==> src/rtl/csa_pipe_accumulator.sv <==
// Pipelined M-operand carry-save adder with valid/ready flow control and an
// optional packet accumulation mode that folds beat sums into a wide accumulator.
module csa_pipe_accumulator #(
    parameter int M     = 6,
    parameter int N     = 4,
    parameter int ACC_W = 16
) (
    input  logic               clk,
    input  logic               rst_n,
    input  logic               in_valid,
    output logic               in_ready,
    input  logic [M*N-1:0]     in_ops,
    input  logic               in_mode,
    input  logic               in_last,
    output logic               out_valid,
    input  logic               out_ready,
    output logic [ACC_W-1:0]   out_sum,
    output logic               out_ovf
);
    localparam int SW = N + $clog2(M);
    localparam int NS = M - 2;

    // Full-adder row: returns {carry << 1, sum}; the dropped carry MSB is
    // harmless because the exact beat sum always fits in SW bits.
    function automatic logic [2*SW-1:0] csa3(input logic [SW-1:0] a,
                                             input logic [SW-1:0] b,
                                             input logic [SW-1:0] c);
        logic [SW-1:0] carry;
        carry = ((a & b) | (a & c) | (b & c)) << 1;
        return {carry, a ^ b ^ c};
    endfunction

    logic             stall_s;
    logic             accept_s;
    logic [SW-1:0]    beat_sum_s;
    logic [ACC_W-1:0] beat_ext_s;
    logic [ACC_W-1:0] acc_sum_s;
    logic             acc_carry_s;
    logic [ACC_W-1:0] acc_new_s;
    logic             ovf_new_s;
    logic [ACC_W-1:0] acc_r;
    logic             ovf_acc_r;
    logic             acc_open_r;

    assign stall_s  = out_valid && !out_ready;
    assign in_ready = !stall_s && rst_n;
    assign accept_s = in_valid && in_ready;

    for (genvar i = 0; i < NS; i++) begin : g_stg
        logic [SW-1:0] a_s, b_s, c_s;
        logic          in_v_s, in_m_s, in_l_s;
        logic          v_r, mode_r, last_r;
        logic [SW-1:0] st_r, ct_r;

        if (i == 0) begin : g_src
            assign a_s    = SW'(in_ops[0 +: N]);
            assign b_s    = SW'(in_ops[N +: N]);
            assign c_s    = SW'(in_ops[2*N +: N]);
            assign in_v_s = accept_s;
            assign in_m_s = in_mode;
            assign in_l_s = in_last;
        end else begin : g_src
            assign a_s    = g_stg[i-1].st_r;
            assign b_s    = g_stg[i-1].ct_r;
            assign c_s    = SW'(g_stg[i-1].g_pend.pend_r[N-1:0]);
            assign in_v_s = g_stg[i-1].v_r;
            assign in_m_s = g_stg[i-1].mode_r;
            assign in_l_s = g_stg[i-1].last_r;
        end

        // CSA level i: reduce three terms and advance the sideband bits
        always_ff @(posedge clk) begin
            if (!rst_n) begin
                v_r <= 1'b0;
            end else if (!stall_s) begin
                v_r              <= in_v_s;
                mode_r           <= in_m_s;
                last_r           <= in_l_s;
                {ct_r, st_r}     <= csa3(a_s, b_s, c_s);
            end
        end

        // Operands not yet consumed travel alongside, shrinking by one per level
        if (i < NS - 1) begin : g_pend
            logic [(M-3-i)*N-1:0] pend_s;
            logic [(M-3-i)*N-1:0] pend_r;

            if (i == 0) begin : g_in
                assign pend_s = in_ops[M*N-1:3*N];
            end else begin : g_in
                assign pend_s = g_stg[i-1].g_pend.pend_r[(M-2-i)*N-1:N];
            end

            // Pending operand register for this level
            always_ff @(posedge clk) begin
                if (!stall_s) begin
                    pend_r <= pend_s;
                end
            end
        end
    end

    // Final CPA and accumulator update candidates
    always_comb begin
        beat_sum_s                 = g_stg[NS-1].st_r + g_stg[NS-1].ct_r;
        beat_ext_s                 = ACC_W'(beat_sum_s);
        {acc_carry_s, acc_sum_s}   = {1'b0, acc_r} + {1'b0, beat_ext_s};
        if (acc_open_r) begin
            acc_new_s = acc_sum_s;
            ovf_new_s = ovf_acc_r | acc_carry_s;
        end else begin
            acc_new_s = beat_ext_s;
            ovf_new_s = 1'b0;
        end
    end

    // Output stage: emit per-beat sums directly, fold mode-1 beats into the packet
    always_ff @(posedge clk) begin
        if (!rst_n) begin
            out_valid  <= 1'b0;
            out_sum    <= {ACC_W{1'b0}};
            out_ovf    <= 1'b0;
            acc_r      <= {ACC_W{1'b0}};
            ovf_acc_r  <= 1'b0;
            acc_open_r <= 1'b0;
        end else if (!stall_s) begin
            out_valid <= 1'b0;
            if (g_stg[NS-1].v_r) begin
                if (!g_stg[NS-1].mode_r) begin
                    out_sum   <= beat_ext_s;
                    out_ovf   <= 1'b0;
                    out_valid <= 1'b1;
                end else begin
                    acc_r      <= acc_new_s;
                    ovf_acc_r  <= ovf_new_s;
                    acc_open_r <= !g_stg[NS-1].last_r;
                    if (g_stg[NS-1].last_r) begin
                        out_sum   <= acc_new_s;
                        out_ovf   <= ovf_new_s;
                        out_valid <= 1'b1;
                    end
                end
            end
        end
    end
endmodule

==> config.mk <==
export PLATFORM = ihp-sg13g2
export DESIGN_NAME = csa_pipe_accumulator
export DESIGN_NICKNAME = d
export VERILOG_FILES = /design/src/rtl/csa_pipe_accumulator.sv
export SDC_FILE = /design/constraint.sdc
export NUM_CORES = 1
export LEC_CHECK = 0
export BUFFER_PORTS_ARGS = -buffer_cell sg13g2_buf_4
export CORE_MARGIN = 30
export CORE_UTILIZATION = 45
export CTS_CLUSTER_SIZE = 6
export DETAILED_ROUTE_END_ITERATION = 12
export HOLD_SLACK_MARGIN = 0.12
export PLACE_DENSITY = 0.64
export RECOVER_POWER = 25
export SYNTH_ARGS = -nofsm -noshare
export SYNTH_HDL_FRONTEND = slang
export SYNTH_SLANG_ARGS = --single-unit
==> constraint.sdc <==
create_clock -name clk -period 2.7 [get_ports clk]
set_input_delay 0.405 -clock clk [delete_from_list [all_inputs] [get_ports clk]]
set_output_delay 0.405 -clock clk [all_outputs]
set_load 0.005 [all_outputs]
==> results of run 1 <==
==> cell families (layout without fill, tap and decap cells) <==
logic type | Yosys count | in the layout | share of synthesized area
AO/OA/AOI/OAI | 124 | 124 | 0.1184
AND/OR/NAND/NOR | 220 | 220 | 0.1750
buffers and inverters | 60 | 121 | 0.05560
flip-flops | 110 | 110 | 0.4988
XOR/XNOR | 59 | 59 | 0.07928
other | 1 | 110 | 0.0006718
multiplexers | 43 | 43 | 0.07222
==> worst max-delay path, cell delays in order, from the launching register on <==
cell and delay (ps):
dfrbpq_1 240, a22oi_1 160, or3_2 210, a22oi_1 210
a21oi_1 140, or4_1 300, a22oi_1 340, a21oi_2 140
buf_1 160, xnor2_1 120, o21ai_1 80
==> synthesized netlist by cell type, drive strengths merged, types with 16 or more instances <==
cell type	count
nor3	26
nand3	23
buf	44
a21oi	42
xor2	21
inv	16
o21ai	44
nand2	65
a21o	20
mux2	43
xnor2	38
dfrbpq	110
nor2	52
==> worst paths after layout <==
kind,depth (start not counted),from,slack [ps],end
setup / recovery,10,g_stg[3].st_r[2],490,out_sum[12]
hold / removal,2,out_sum[8],280,out_sum[8]
setup reg to reg,10,g_stg[3].st_r[2],490,out_sum[12]
hold reg to reg,2,out_sum[8],280,out_sum[8]
==> per-stage QoR <==
step	util	hold WS, ps	instances	area, µm²
finish	0.5484	277.3	787	12820
global route	0.5484	260.0	787	12820
CTS	0.5484	270.2	787	12820
detailed placement	0.5159	279.2	768	12060
global placement	0.5159	272.1	768	12060
floorplan	-	262.0	726	11590
==> layer usage <==
layer / global-route usage / up-vias / wire (µm)
Metal1: - / 2438 / -
Metal2: 0.1242 / 1922 / 8976
Metal3: 0.08459 / 41 / 7671
Metal4: 0 / 0 / 260
Metal5: 0 / - / 0
==> state kept, by name (all words and copies together) (netlist names) <==
name and flops:
g_stg.g_pend.pend_r 24, g_stg.st_r 20, g_stg.ct_r 18, acc_r 16, out_sum 16, g_stg.last_r 4, g_stg.mode_r 4, g_stg.v_r 4
acc_open_r 1, out_ovf 1, out_valid 1, ovf_acc_r 1
==> cell type report <==
type,instances,area share
Inverter,16,0.007078
Sequential cell,110,0.4204
Clock inverter,2,0.0008494
Multi-Input combinational cell,446,0.3750
Clock buffer,17,0.05847
Timing Repair Buffer,86,0.07588
Tie cell,110,0.06229
==> power groups by stage <==
stage | combinational, µW | clock (µW) | sequential, µW
floorplan | 486 | 0 | 2490
global placement | 514 | 0 | 2530
detailed placement | 533 | 0 | 2540
CTS | 536 | 1380 | 2520
global route | 600 | 1430 | 2540
finish | 536 | 1340 | 2520
==> impl_metrics.tcl, run 1 <==
set metrics [dict create \
    status "finished with violations" \
    violations "fanout limit" \
    synth_warnings 1 \
    final_cell_mix "110 x dfrbpq_1, 110 x tiehi, 64 x nand2_1" \
    cts_resized 0 \
    timing.fmax_mhz 451.7 \
    clock-sinks 110 \
    dr.pass1.iters 4 \
    synth-main-ff-cell "dfrbpq_1" \
    p_per_area_nw_per_um2 343.0 \
    syn_area_per_cell_um2 17.51 \
    period_share 0.8200 \
    worstSetupStartpointType "flip-flop" \
    cts_buffer_depth 2 \
    final_antenna_net_count 0 \
    synth-seq-area-share 0.4988 \
    synth.top_cells.by_area "dfrbpq_1 50%, mux2_1 7.2%, xnor2_1 5.1%" \
    antenna-diode-count 0 \
    hold_violations 0 \
    worst_slack_ps 486.0 \
    grt_pass1_wl_um 27940 \
    route.detailed.wl_per_inst_um 21.48 \
    wl_um 16910 \
    netlist_area_um2 10800 \
    die_width_um 214.9 \
    slew_headroom 0.8456 \
    end_kind "flip-flop" \
    setup_viol 0 \
    netlist.area_leader.share 0.4988 \
    cts_root_buf "buf_8" \
    ioPinCount 49 \
    syn_inst 617 \
    overflow 0 \
    grt_max_degree 17 \
    cts_hold_buf 0 \
    fill_cells 1314 \
    track_usage 0.05119 \
    crit_required_ps 2880 \
    cp_max_fo 8 \
    tns_ps 0 \
    cts_setup_buffers 0 \
    p_int_uw 3543 \
    finalClockSkew_ps 18.05 \
    vias_per_cell 5.592 \
    final_nets 817 \
    hpwl_um 13380 \
    drt_iter0_markers 168 \
    comb_power_share 0.122 \
    p_leak_uw 0.7232 \
    core_um2 23370 \
    port_buffers 48 \
    drv_fanout 1 \
    finalPower_uw 4396 \
    switchingPower_uw 852.4 \
    synth.distinct_cells 34 \
    numCtsBuffers 17 \
    pre_cts_slack_ps 509.6 \
    taps 0 \
    syn2layout_area_growth_pct 18.64 \
    clock_latency_ps 310 \
    antenna_found_initial 0 \
    cts_tree "done" \
    irDropWorstVdd_v 0.002600 \
    ys_ff_latch 110 \
    cts.htree.levels 4 \
    initial_core_util 0.4623 \
    yosysTopAreaCell "dfrbpq_1" \
    worst_pin_slew_ps 387.1 \
    die_y_um 214.9 \
    seq_power_share 0.572 \
    multi_input_area_um2 4806 \
    clk_pin_slew_ps 30 \
    area.sequential_um2 5389 \
    report.final.slew_viol_count 0 \
    pwr-share-clk 0.306 \
    min_path_type "flip-flop to flip-flop" \
    num_vias 4401 \
    row_count 40 \
    maxCapViolations 0 \
    route.detailed.drc 0 \
    arrival_ps 2390 \
    drive_gt1_frac 0.07497 \
    rsz0062_at_grt "no" \
    p_sw_frac 0.1939 \
    critPathKind "flip-flop to flip-flop" \
    gp_congestion 0.5048 \
    grt_pass1_vias 4659 \
    dieArea_um2 46200 \
    fin_crit_ps 2214 \
]
(Power assumes the default switching activity.)
==> run 2: changes to the inputs <==
--- a/config.mk
+++ b/config.mk
@@ -11,7 +11,7 @@
 export CTS_CLUSTER_SIZE = 6
 export DETAILED_ROUTE_END_ITERATION = 12
 export HOLD_SLACK_MARGIN = 0.12
-export PLACE_DENSITY = 0.64
+export PLACE_DENSITY = 0.67
 export RECOVER_POWER = 25
 export SYNTH_ARGS = -nofsm -noshare
 export SYNTH_HDL_FRONTEND = slang
==> constraint.sdc (replaced) <==
create_clock -name clk -period 1.9 [get_ports clk]
set_input_delay 0.285 -clock clk [delete_from_list [all_inputs] [get_ports clk]]
set_output_delay 0.285 -clock clk [all_outputs]
set_load 0.005 [all_outputs]
==> run 2 against run 1 <==
The flow still finishes with violations (fanout limit). Non-clock buffer count is 35 higher. First-iteration DRC count is 40% higher. Sequential power is 42% higher. Sequential cell count stayed put. Fmax is 17% higher. Critical path type unchanged. Largest cell class unchanged. Largest power group unchanged. Highest routed layer unchanged.
==> impl_metrics.tcl, run 2 (synthesized netlist as in run 1, its figures left out) <==
set metrics [dict create \
    status "finished with violations" \
    violations "fanout limit" \
    cp-startpoint "g_stg[3].ct_r[2]" \
    worst_pin_slew_ps 265.5 \
    p_leak_uw 0.7061 \
    mostFrequentLayoutCell "tiehi" \
    syn2layout_area_growth_pct 21.90 \
    pwr-share-clk 0.296 \
    setup_viol 0 \
    largest_reg_flops 24 \
    end_kind "flip-flop" \
    port_buffers 48 \
    ioPinCount 49 \
    drive_gt1_frac 0.09611 \
    arrival_ps 2080 \
    p_per_area_nw_per_um2 488.5 \
    track_usage 0.05193 \
    worstSetupStartpointType "flip-flop" \
    route.detailed.wl_per_inst_um 21.34 \
    fin_crit_ps 1898 \
    r2r-start "g_stg[3].ct_r[2]" \
    worstHoldStart "in_ops[23]" \
    num_vias 4519 \
    core_um2 23370 \
    cp_max_fo 5 \
    final_antenna_net_count 0 \
    ff2ff_path_depth 17 \
    regMostFlops "g_stg.g_pend.pend_r" \
    cts_hold_buf 0 \
    tns_ps 0 \
    final_nets 852 \
    clock_latency_ps 300 \
    drt_iter0_markers 235 \
    rrSetupSlack_ps 2 \
    antenna_found_initial 0 \
    grt_pass1_wl_um 27990 \
    critPathKind "flip-flop to flip-flop" \
    clk_pin_slew_ps 30 \
    irDropWorstVdd_v 0.006442 \
    route.detailed.drc 0 \
    seq_power_share 0.558 \
    maxCapViolations 0 \
    report.final.slew_viol_count 0 \
    p_sw_frac 0.1978 \
    overflow 0 \
    wl_um 17540 \
    p_int_uw 5159 \
    comb_power_share 0.147 \
    final_cell_mix "110 x tiehi, 106 x dfrbpq_1, 64 x nand2_1" \
    placed_cells 778 \
    cts.htree.levels 4 \
    hpwl_um 13400 \
    die_width_um 214.9 \
    taps 0 \
    finalClockSkew_ps 8.076 \
    hold_path_end "g_stg[0].g_pend.pend_r[11]" \
    cts_buffer_depth 2 \
    vias_per_cell 5.498 \
    period_share 0.9989 \
    cts_root_buf "buf_8" \
    holdWs_ps 173.1 \
    rsz0062_at_grt "yes" \
    numCtsBuffers 17 \
    switchingPower_uw 1272 \
    clock-sinks 110 \
    grt_max_degree 17 \
    timing.fmax_mhz 526.9 \
    gp_congestion 0.5115 \
    finalNonFillerCells 822 \
    crit_required_ps 2080 \
    row_count 40 \
    drv_fanout 1 \
    initial_core_util 0.4623 \
    hold_depth 2 \
    cts_tree "done" \
    dieArea_um2 46200 \
    dr.pass1.iters 4 \
    die_y_um 214.9 \
    grt_pass1_vias 4673 \
    min_path_type "primary input to flip-flop" \
    antenna-diode-count 0 \
    slew_headroom 0.8941 \
    hold_violations 0 \
    r2r-end "acc_r[4]" \
]
==> run 2: cell count changes in the layout (fill, tap and decap cells not counted), sizes merged <==
cell | before | now
buf | 85 | 121
dlygate4sd2 | 18 | 17
==> run 2: critical path: stages (launching register included) <==
cell and delay [ps]:
dfrbpq_2 210, a22oi_1 130, or3_2 210, a22oi_1 150, buf_2 130, buf_1 70
buf_1 80, buf_1 80, buf_1 70, buf_1 60, buf_1 60, buf_1 70
buf_1 80, buf_2 80, buf_2 70, xor2_1 60, mux2_1 130, nor2_1 50
==> run 2: layer usage <==
metal | up-vias | track usage | wire [µm] | part of all wire
Metal1 | 2508 | - | - | -
Metal2 | 1938 | 0.1258 | 9547 | 0.54
Metal3 | 73 | 0.08579 | 7657 | 0.44
Metal4 | 0 | 0.0001911 | 336 | 0.019
Metal5 | - | 0 | 0 | 0
==> run 2: cell type report <==
| type | count | area, µm² |
|---|---|---|
| clock buffer | 17 | 749.3 |
| clock inverter | 2 | 10.89 |
| fill | 1304 | 10200 |
| inverter | 16 | 90.72 |
| multi-input combinational | 446 | 4830 |
| sequential | 110 | 5396 |
| tie | 110 | 798.3 |
| timing repair buffer | 121 | 1294 |
==> run 2: power groups by stage <==
stage / registers, µW / logic (µW) / clock network, µW
floorplan: 3540 / 691 / 0
global placement: 3600 / 756 / 0
detailed placement: 3610 / 781 / 0
CTS: 3580 / 804 / 1950
global route: 3620 / 1050 / 2020
finish: 3590 / 945 / 1900
==> run 2: worst max path at each step <==
stage	endpoint	slack [ps]	cells past startpoint
3_3_place_gp	acc_r[12]	30	12
6_report	acc_r[4]	2	17
5_1_grt	out_sum[4]	-130	16
2_1_floorplan	out_sum[12]	100	13
3_5_place_dp	acc_r[12]	-30	12
4_1_cts	acc_r[12]	2	12
==> run 2: metrics by stage <==
stage | utilization | worst slack, ps | cell area (µm²) | power, µW
after global placement | 0.5208 | 28.20 | 12170 | 4354
after global routing | 0.5635 | -127.1 | 13170 | 6685
final | 0.5635 | 2.109 | 13170 | 6432
after CTS | 0.5564 | 1.805 | 13000 | 6340
after detailed placement | 0.5208 | -31.36 | 12170 | 4390
after floorplan | - | 100.6 | 11590 | 4232
==> run 2: what timing repair did <==
item,in CTS,in global routing
setup endpoints to repair,5,20
gates resized for setup,3,14
pin swaps,7,16
setup buffers,8,17
==> run 3: changes to the inputs <==
==> constraint.sdc (replaced) <==
create_clock -name clk -period 1.9 [get_ports clk]
set_input_delay 0.285 -clock clk [delete_from_list [all_inputs] [get_ports clk]]
set_output_delay 0.285 -clock clk [all_outputs]
set_load 0.02 [all_outputs]
==> run 3 against run 2 <==
The flow still finishes with violations (fanout limit). Wire length decreased by 3.6%. Clock power about the same. Sequential share of layout area increased by 0.86 points. Combinational power decreased by 11%. Highest routed layer is now Metal5.
==> impl_metrics.tcl, run 3 (synthesized netlist as in run 1, its figures left out) <==
set metrics [dict create \
    vias_per_cell 5.514 \
    max_stage_delay_ps 210 \
    hold_violations 0 \
    fin_crit_ps 1857 \
    rsz0062_at_grt "yes" \
    cts_tree "done" \
    die_y_um 214.9 \
    critPathKind "flip-flop to flip-flop" \
    grt_pass1_vias 4552 \
    report.final.slew_viol_count 0 \
    die_width_um 214.9 \
    seq_power_share 0.567 \
    initial_core_util 0.4623 \
    largest_reg_flops 24 \
    final_antenna_net_count 0 \
    cts_buffer_depth 2 \
    drt_iter0_markers 258 \
    dieArea_um2 46200 \
    taps 0 \
    dr_wl_metal3_um 7533 \
    ioPinCount 49 \
    cts_root_buf "buf_8" \
    worstSetupStartpointType "flip-flop" \
    numCtsBuffers 17 \
    gp_congestion 0.5154 \
    regMostFlops "g_stg.g_pend.pend_r" \
    p_int_uw 5093 \
    drv_fanout 1 \
    worstHoldStart "in_ops[14]" \
    maxCapViolations 0 \
    setup_viol 0 \
    status "finished with violations" \
    final_cell_mix "110 x tiehi, 106 x dfrbpq_1, 71 x buf_1" \
    path_cells "xor2_1 -> o21ai_1 -> a21o_2 -> a221oi_1 -> or4_1 -> a221oi_1 -> buf_2 -> a21oi_2 -> nand4_1 -> a221oi_1" \
    violations "fanout limit" \
    cp_max_fo 8 \
    comb_power_share 0.133 \
    dr.pass1.iters 4 \
    clk_pin_slew_ps 30 \
    clock-sinks 110 \
    switchingPower_uw 1219 \
    r2r-start "g_stg[3].ct_r[1]" \
    pwr-share-clk 0.300 \
    wl_um 16920 \
    num_vias 4466 \
    p_per_area_nw_per_um2 489.5 \
    period_share 0.9773 \
    worst_pin_slew_ps 265.3 \
    final_nets 840 \
    slew_headroom 0.8942 \
    syn2layout_area_growth_pct 19.38 \
    overflow 0 \
    grt_pass1_wl_um 27270 \
    drive_gt1_frac 0.09259 \
    crit_top_cell "a221oi_1" \
    hpwl_um 13140 \
    end_kind "flip-flop" \
    p_leak_uw 0.7297 \
    clock_latency_ps 300 \
    core_um2 23370 \
    wl_metal2_um 8983 \
    routed-wl-metal4_um 389 \
    irDropWorstVdd_v 0.009167 \
    route.detailed.drc 0 \
    port_buffers 48 \
    antenna-diode-count 0 \
    holdWs_ps 179.7 \
    cp_slowest_cell "dfrbpq_2" \
    timing.fmax_mhz 538.5 \
    crit_required_ps 2050 \
    tns_ps 0 \
    cp-startpoint "g_stg[3].ct_r[1]" \
    grt_max_degree 17 \
    route.detailed.wl_per_inst_um 20.88 \
    cts.htree.levels 4 \
    finalClockSkew_ps 7.957 \
    arrival_ps 2010 \
    min_path_type "primary input to flip-flop" \
    cts_hold_buf 0 \
    row_count 40 \
    track_usage 0.04997 \
    antenna_found_initial 0 \
    mostFrequentLayoutCell "tiehi" \
    p_sw_frac 0.1931 \
]
==> run 3: changes by cell type in the layout (fill, tap and decap cells not counted), moves of 2 or more <==
cell,previous run,this run
dlygate4sd2_1,17,0
buf_1,63,71
buf_8,4,1
a21oi_1,37,35
a21oi_2,5,7
buf_2,6,8
buf_4,32,30
==> run 3: what timing repair did <==
item                       CTS  global route
pin swaps                    3            20
setup endpoints to repair    7            20
setup buffers                3            14
resized for setup            3             8
==> run 3: power by group through the flow <==
stage / combinational [µW] / sequential (µW) / clock, µW
2_1_floorplan: 691 / 3540 / 0
3_3_place_gp: 755 / 3590 / 0
3_5_place_dp: 774 / 3610 / 0
5_1_grt: 942 / 3610 / 2020
4_1_cts: 787 / 3580 / 1940
6_report: 842 / 3580 / 1890
==> run 3: critical path, delay by kind of cell (launching register included) <==
| family | cells | cell delay, ps |
|---|---|---|
| simple gates | 2 | 320 |
| flops | 1 | 210 |
| buf+inv | 1 | 150 |
| compound gates | 6 | 890 |
| xor+xnor | 1 | 150 |
==> run 3: path summary, 6_finish.rpt <==
| path | end | slack [ps] | cells after the start |
|---|---|---|---|
| worst max-delay path | ovf_acc_r | 40 | 10 |
| worst min-delay path | g_stg[0].g_pend.pend_r[2] | 180 | 2 |
| worst max register to register | ovf_acc_r | 40 | 10 |
| worst min register to register | out_sum[13] | 280 | 2 |
==> run 3: cell type report <==
cell class / instances / area (µm²)
clock inverter: 2 / 10.89
timing repair buffer: 109 / 1023
inverter: 16 / 88.91
fill: 1257 / 10470
clock buffer: 17 / 749.3
multi-input combinational: 446 / 4830
sequential: 110 / 5396
tie: 110 / 798.3
==> run 3: per-layer routing <==
layer / GRT usage / share of wire / vias up
Metal5: 0 / 0.00047 / -
Metal1: - / - / 2473
Metal2: 0.1216 / 0.53 / 1904
Metal3: 0.08226 / 0.45 / 87
Metal4: 0 / 0.023 / 2
==> run 3: metrics by stage <==
stage / total power [µW] / instances / util / area, µm² / setup slack (ps)
2_1_floorplan: 4235 / 726 / - / 11590 / 100.6
3_3_place_gp: 4347 / 774 / 0.5182 / 12110 / 29.05
3_5_place_dp: 4380 / 774 / 0.5182 / 12110 / -54.79
4_1_cts: 6308 / 796 / 0.5519 / 12900 / 3.236
5_1_grt: 6564 / 810 / 0.5519 / 12900 / -61.22
6_report: 6312 / 810 / 0.5519 / 12900 / 43.07
